[config.mk]
export PLATFORM = ihp-sg13g2
export DESIGN_NAME = key_debounce
export DESIGN_NICKNAME = d
export VERILOG_FILES = /design/src/rtl/key_debounce.sv
export SDC_FILE = /design/constraint.sdc
export NUM_CORES = 1
export LEC_CHECK = 0
export ABC_AREA = 1
export BUFFER_PORTS_ARGS = -buffer_cell sg13g2_buf_4
export CORE_ASPECT_RATIO = 0.8
export CORE_MARGIN = 20
export CORE_UTILIZATION = 40
export CTS_CLUSTER_SIZE = 5
export DETAILED_ROUTE_END_ITERATION = 16
export GPL_TIMING_DRIVEN = 1
export SLEW_MARGIN = 20
export SYNTH_ARGS = -nofsm -noshare
export SYNTH_HDL_FRONTEND = slang
export SYNTH_SLANG_ARGS = --single-unit
export TNS_END_PERCENT = 1
[constraint.sdc]
create_clock -name clock -period 1.7 [get_ports clock]
set_input_delay 0.34 -clock clock [delete_from_list [all_inputs] [get_ports clock]]
set_output_delay 0.34 -clock clock [all_outputs]
set_load 0.02 [all_outputs]
[src/rtl/key_debounce.sv]
// Per-key debouncer and edge detector for the front-panel keys.
// Each channel: 2-flop synchroniser, qualification counter, stable level,
// registered press/release pulses and a press-driven toggle.
module key_debounce #(
    parameter int unsigned N             = 8,
    parameter int unsigned STABLE_CYCLES = 60000
) (
    input  logic         clock,
    input  logic         reset,
    input  logic [N-1:0] keys_raw,
    output logic [N-1:0] keys_stable,
    output logic [N-1:0] keys_pressed,
    output logic [N-1:0] keys_released,
    output logic [N-1:0] keys_toggle
);

    localparam int unsigned CntW = (STABLE_CYCLES > 1) ? $clog2(STABLE_CYCLES) : 1;
    localparam logic [CntW-1:0] CntMax = CntW'(STABLE_CYCLES - 1);

    logic [N-1:0]    s1_q, s2_q;
    logic [CntW-1:0] cnt_q [N];
    logic [CntW-1:0] cnt_d [N];
    logic [N-1:0]    stable_q, stable_d;
    logic [N-1:0]    pressed_q, pressed_d;
    logic [N-1:0]    released_q, released_d;
    logic [N-1:0]    toggle_q, toggle_d;

    // Two-stage synchroniser for the asynchronous raw key levels.
    always_ff @(posedge clock or negedge reset) begin
        if (!reset) begin
            s1_q <= '0;
            s2_q <= '0;
        end else begin
            s1_q <= keys_raw;
            s2_q <= s1_q;
        end
    end

    // Per-channel qualification: count cycles of disagreement, accept on the last one.
    always_comb begin
        stable_d   = stable_q;
        pressed_d  = '0;
        released_d = '0;
        toggle_d   = toggle_q;
        for (int unsigned i = 0; i < N; i++) begin
            cnt_d[i] = cnt_q[i];
            if (s2_q[i] == stable_q[i]) begin
                // Any bounce back to the stable level restarts qualification.
                cnt_d[i] = '0;
            end else if (cnt_q[i] == CntMax) begin
                stable_d[i] = s2_q[i];
                cnt_d[i]    = '0;
                if (s2_q[i]) begin
                    pressed_d[i] = 1'b1;
                    toggle_d[i]  = ~toggle_q[i];
                end else begin
                    released_d[i] = 1'b1;
                end
            end else begin
                cnt_d[i] = cnt_q[i] + CntW'(1);
            end
        end
    end

    // State and output registers; every output is a direct flop output.
    always_ff @(posedge clock or negedge reset) begin
        if (!reset) begin
            for (int unsigned i = 0; i < N; i++) begin
                cnt_q[i] <= '0;
            end
            stable_q   <= '0;
            pressed_q  <= '0;
            released_q <= '0;
            toggle_q   <= '0;
        end else begin
            for (int unsigned i = 0; i < N; i++) begin
                cnt_q[i] <= cnt_d[i];
            end
            stable_q   <= stable_d;
            pressed_q  <= pressed_d;
            released_q <= released_d;
            toggle_q   <= toggle_d;
        end
    end

    assign keys_stable   = stable_q;
    assign keys_pressed  = pressed_q;
    assign keys_released = released_q;
    assign keys_toggle   = toggle_q;

endmodule

# Word-level counts from Yosys, hierarchy flattened
# Index checks and enable logic that the tools add are counted.
[word_totals]
inputBits = 10
n_memories = 0
out_inout_bits = 32
mem_bits_ro = 0
reg_bits = 176
latchBits = 0
word_cells = 148
ram_bits = 0
[op_classes]
div = 0
eq_ne = 16
addsub = 8
n_shift = 0
reduce_logical = 16
n_mux = 64
bitwise = 16
order_cmp = 0
mul = 0
[ops]
columns = ["op", "n"]
rows = [
  ["16-bit 2-to-1 mux", 16],
  ["16-bit by 1-bit adder with 16-bit output (second input constant)", 8],
  ["16-bit equality test (second input constant)", 8],
  ["1-bit 2-to-1 mux", 48],
  ["3-bit AND reduction", 8],
  ["1-bit NOT", 16],
  ["2-bit AND reduction", 8],
  ["1-bit equality test", 8],
]

# Logic depth before layout (Yosys ltp)
[depth]
ltp_word = 3
ltp_mapped = 10
depth_no_buf = 10

# Worst setup path before layout
# Ideal clock, no wire load.
[synth_timing]
path_kind = "register to register"
start = "register cnt_q[96] in the netlist's numbering"
end = "register cnt_q[111] in the netlist's numbering"
arrival_time_ps = 1161
path_buffers = 0
required_time_ps = 1580
stages_incl_launch_ff = 11
setup_time_ps = 120
setup_slack_ps = 418
cell_sequence = "dfrbpq_1 nand2_2 nor3_2 nand3_1 nor3_2 nand3_1 nor3_2 nand3_1 nand2_1 nand2_1 nor2_1"
[synth_lines]
columns = ["element", "line", "rtl"]
rows = [
  ["start, declared", "21", "logic [CntW-1:0] cnt_q [N];"],
  ["start signal, assigned by index", "77", "cnt_q[i] <= cnt_d[i];"],
]

==> results.cfg <==
[setup_path]
critPathBufInv = 0
startpoint_type = flip-flop
r2r_cells = 10
timing.setup.critical_path_class = flip-flop to flip-flop
r2r-end = cnt_q[111]
crit_path_max_fanout = 4
timing.critical_path.to_type = flip-flop
timing.critical_path.to = cnt_q[111]
critical-path-max-stage-delay_ps = 200
worst-path-stages = 10
critPathRequiredTime_ps = 1950
path_delay_family = simple AND/OR/NAND/NOR gates
reg2reg_setup_slack_ps = 230
critPathSlowestCell = sg13g2_dfrbpq_1
worstPathArrival_ps = 1720
rr_startpoint = cnt_q[96]
critical_path.startpoint = cnt_q[96]
critical_path.cell_chain = nand2_2, nor3_2, nand3_1, nor3_2, nand3_1, nor3_2, nand3_1, nand2_1, nand2_1, nor2_1

[placed_design]
dp_cells = 903
detailed_place_hpwl_um = 13600
buffers_added_on_ports = 41
gp_congestion = 0.493
detailed_place.area_um2 = 14700

[global_route]
grt_antenna_before_repair = 0
grt_pass1_vias = 5665
global_route.usage.total = 0.0514
grt_first_pass_wirelength_um = 31600
largest_net_degree_at_the_start_of_global_routing = 17
globalRouteOverflowTotal = 0

[final_layout]
nets = 965
flow.area_growth_from_synthesis_pct = 17.6
n_antenna_cell = 0
final-instance-count-excl-fill = 969
final_area_um2 = 16300
layout-drive-gt1-share = 0.128

[logic_synthesis]
synth.ff_latch_count = 176
netlist-cell-type-count = 18
synth-warning-count = 1
post_synth_inst_count = 831
synthesis.area_um2 = 13800
syn_nets = 841
synth_area_per_cell_um2 = 16.6
synth_sequential_area_ratio = 0.624

[routing]
detail-route-antenna-nets = 0
detailedRoute.firstPassIterationCount = 4
wire_per_inst_um = 19.2
detailroute.via_count = 5377
wl_um = 18600
drc = 0
dr.first_iter.drc_count = 144
drt-vias-per-instance = 5.55

[min_path]
hold_depth = 1
hp-class = input port to flip-flop

[floorplan]
fp.dieArea_um2 = 51100
placement_rows = 43
floorplan.initialDensity = 0.410
design.portCount = 42
die-width_um = 248
die_height_um = 206
tap_cells = 0
coreArea_um2 = 33700

[timing]
fin_tns_setup_ps = 0
worstMarginPinSlew_ps = 268
maxSlewHeadroom = 0.893
finalHoldWorstSlack_ps = 55.1
timing.fmax_mhz = 681
report.final.hold_viol_count = 0
fanout_violations = 1
worst_clock_skew_ps = 18.2
period_minus_slack_ps = 1470
grt_setup_unrepaired = no
final_min_period_over_clock_period = 0.864
timing.final.max_slew_violations = 0
finalSetupViolCount = 0

[clocking]
cts_tree = done
cts-resized-gates = 0
clock_tree_root_buffer_cell = sg13g2_buf_8
clock_tree.buffer_depth = 3
clock_slew_seen_by_the_registers_of_the_worst_setup_and_hold_paths_ps = 30
htree_levels = 5
total_number_of_clock_tree_sinks = 176
cts_buffers = 49
worstSkewPairLatency_ps = 380

[flow_run]
max_cap_viol_count = 0

[power]
vdd_drop_max_mv = 8.38
netSwitchingPower_uw = 1440
pwr-share-clk = 0.415
internal_power_uw = 8520
share_comb_of_total_power = 0.016
leakage_uw = 1.19
power_per_cell_area_nw_per_um2 = 613
switching_share = 0.145
share_seq_of_total_power = 0.569

[run_status]
run_status = finished, violations left
violations_in_the_final_reports = fanout limit
-- worst reg2reg max path, stage delays in order, from the launching register on --
cell	delay [ps]
sg13g2_dfrbpq_1	200
sg13g2_nand2_2	80
sg13g2_nor3_2	130
sg13g2_nand3_1	160
sg13g2_nor3_2	150
sg13g2_nand3_1	170
sg13g2_nor3_2	150
sg13g2_nand3_1	150
sg13g2_nand2_1	60
sg13g2_nand2_1	50
sg13g2_nor2_1	50
-- registers in the layout (all words and copies together), names as in the netlist --
name,count
s1_q,8
cnt_q,128
keys_stable,8
s2_q,8
keys_pressed,8
keys_toggle,8
keys_released,8
-- worst min-delay path by stage --
stage / startpoint / to / slack (ps)
6_report: keys_raw[7] / s1_q[7] / 60
2_1_floorplan: s1_q[0] / s2_q[0] / 180
4_1_cts: keys_raw[7] / s1_q[7] / 30
3_3_place_gp: s1_q[2] / s2_q[2] / 180
5_1_grt: keys_raw[7] / s1_q[7] / 20
3_5_place_dp: s1_q[1] / s2_q[1] / 180
-- synthesized netlist by cell type, drive strengths merged --
library cell  number  area (um^2)
a21oi             15          136
and2               6         54.4
buf                9         65.3
dfrbpq           176         8620
inv              150          816
nand2             61          468
nand2b             1         9.07
nand3             21          191
nand3b             2         25.4
nand4             12          131
nor2             194         1410
nor2b             26          236
nor3             136         1410
nor4               8         87.1
o21ai              6         54.4
xor2               8          116
-- what timing repair did --
action	in CTS	in global routing
setup buffers	0	0
endpoints found under the setup margin	0	0
endpoints found under the hold margin	0	1
hold buffers	0	1
-- kinds of logic after synthesis --
kind of cell | after synthesis | synth area share
DFF | 176 | 0.624
xor gates and xnor gates | 8 | 0.00840
AOI/OAI and AO/OA | 21 | 0.0138
and+or+nand+nor | 467 | 0.291
buffers and inverters | 159 | 0.0638
-- placed cells by master (no fill, tap or decap), drive strengths merged --
cell type and n:
dfrbpq 176, nand3 21, and2 6, nor2b 26, nor2 194, nor4 8, nor3 136, nand2 61
nand4 12, xor2 8, o21ai 6, nand3b 2, buf 130, dlygate4sd3 1, a21oi 15, inv 166
nand2b 1
-- final cells by class --
cell class                 count  area, um^2
clock buffer                  49        1500
clock inverter                16        87.1
fill                        1920       17400
inverter                     150         816
multi-input combinational    496        4320
sequential                   176        8620
timing repair buffer          82         913
-- power by group through the flow --
stage / Sequential, uW / Clock (uW) / Combinational [uW]
finish: 5670 / 4130 / 161
global route: 5670 / 4400 / 183
CTS: 5670 / 4200 / 164
detailed placement: 5720 / 0 / 164
global placement: 5720 / 0 / 163
floorplan: 5720 / 0 / 66.3
-- through the flow --
| stage | util | setup slack, ps | total power, uW |
|---|---|---|---|
| after floorplan | - | 418 | 5780 |
| final | 0.483 | 231 | 9970 |
| after global routing | 0.483 | 17.0 | 10300 |
| after detailed placement | 0.435 | 224 | 5880 |
| after global placement | 0.435 | 294 | 5880 |
| after CTS | 0.482 | 231 | 10000 |
-- layer usage --
layer / part of all wire / routed length, um / vias to the layer above / global-route usage
Metal1: - / - / 3032 / -
Metal5: 0 / 0 / - / 0
Metal2: 0.51 / 9430 / 2327 / 0.115
Metal3: 0.49 / 9030 / 18 / 0.0928
Metal4: 0.0064 / 119 / 0 / 0
(Power assumes the default switching activity.)
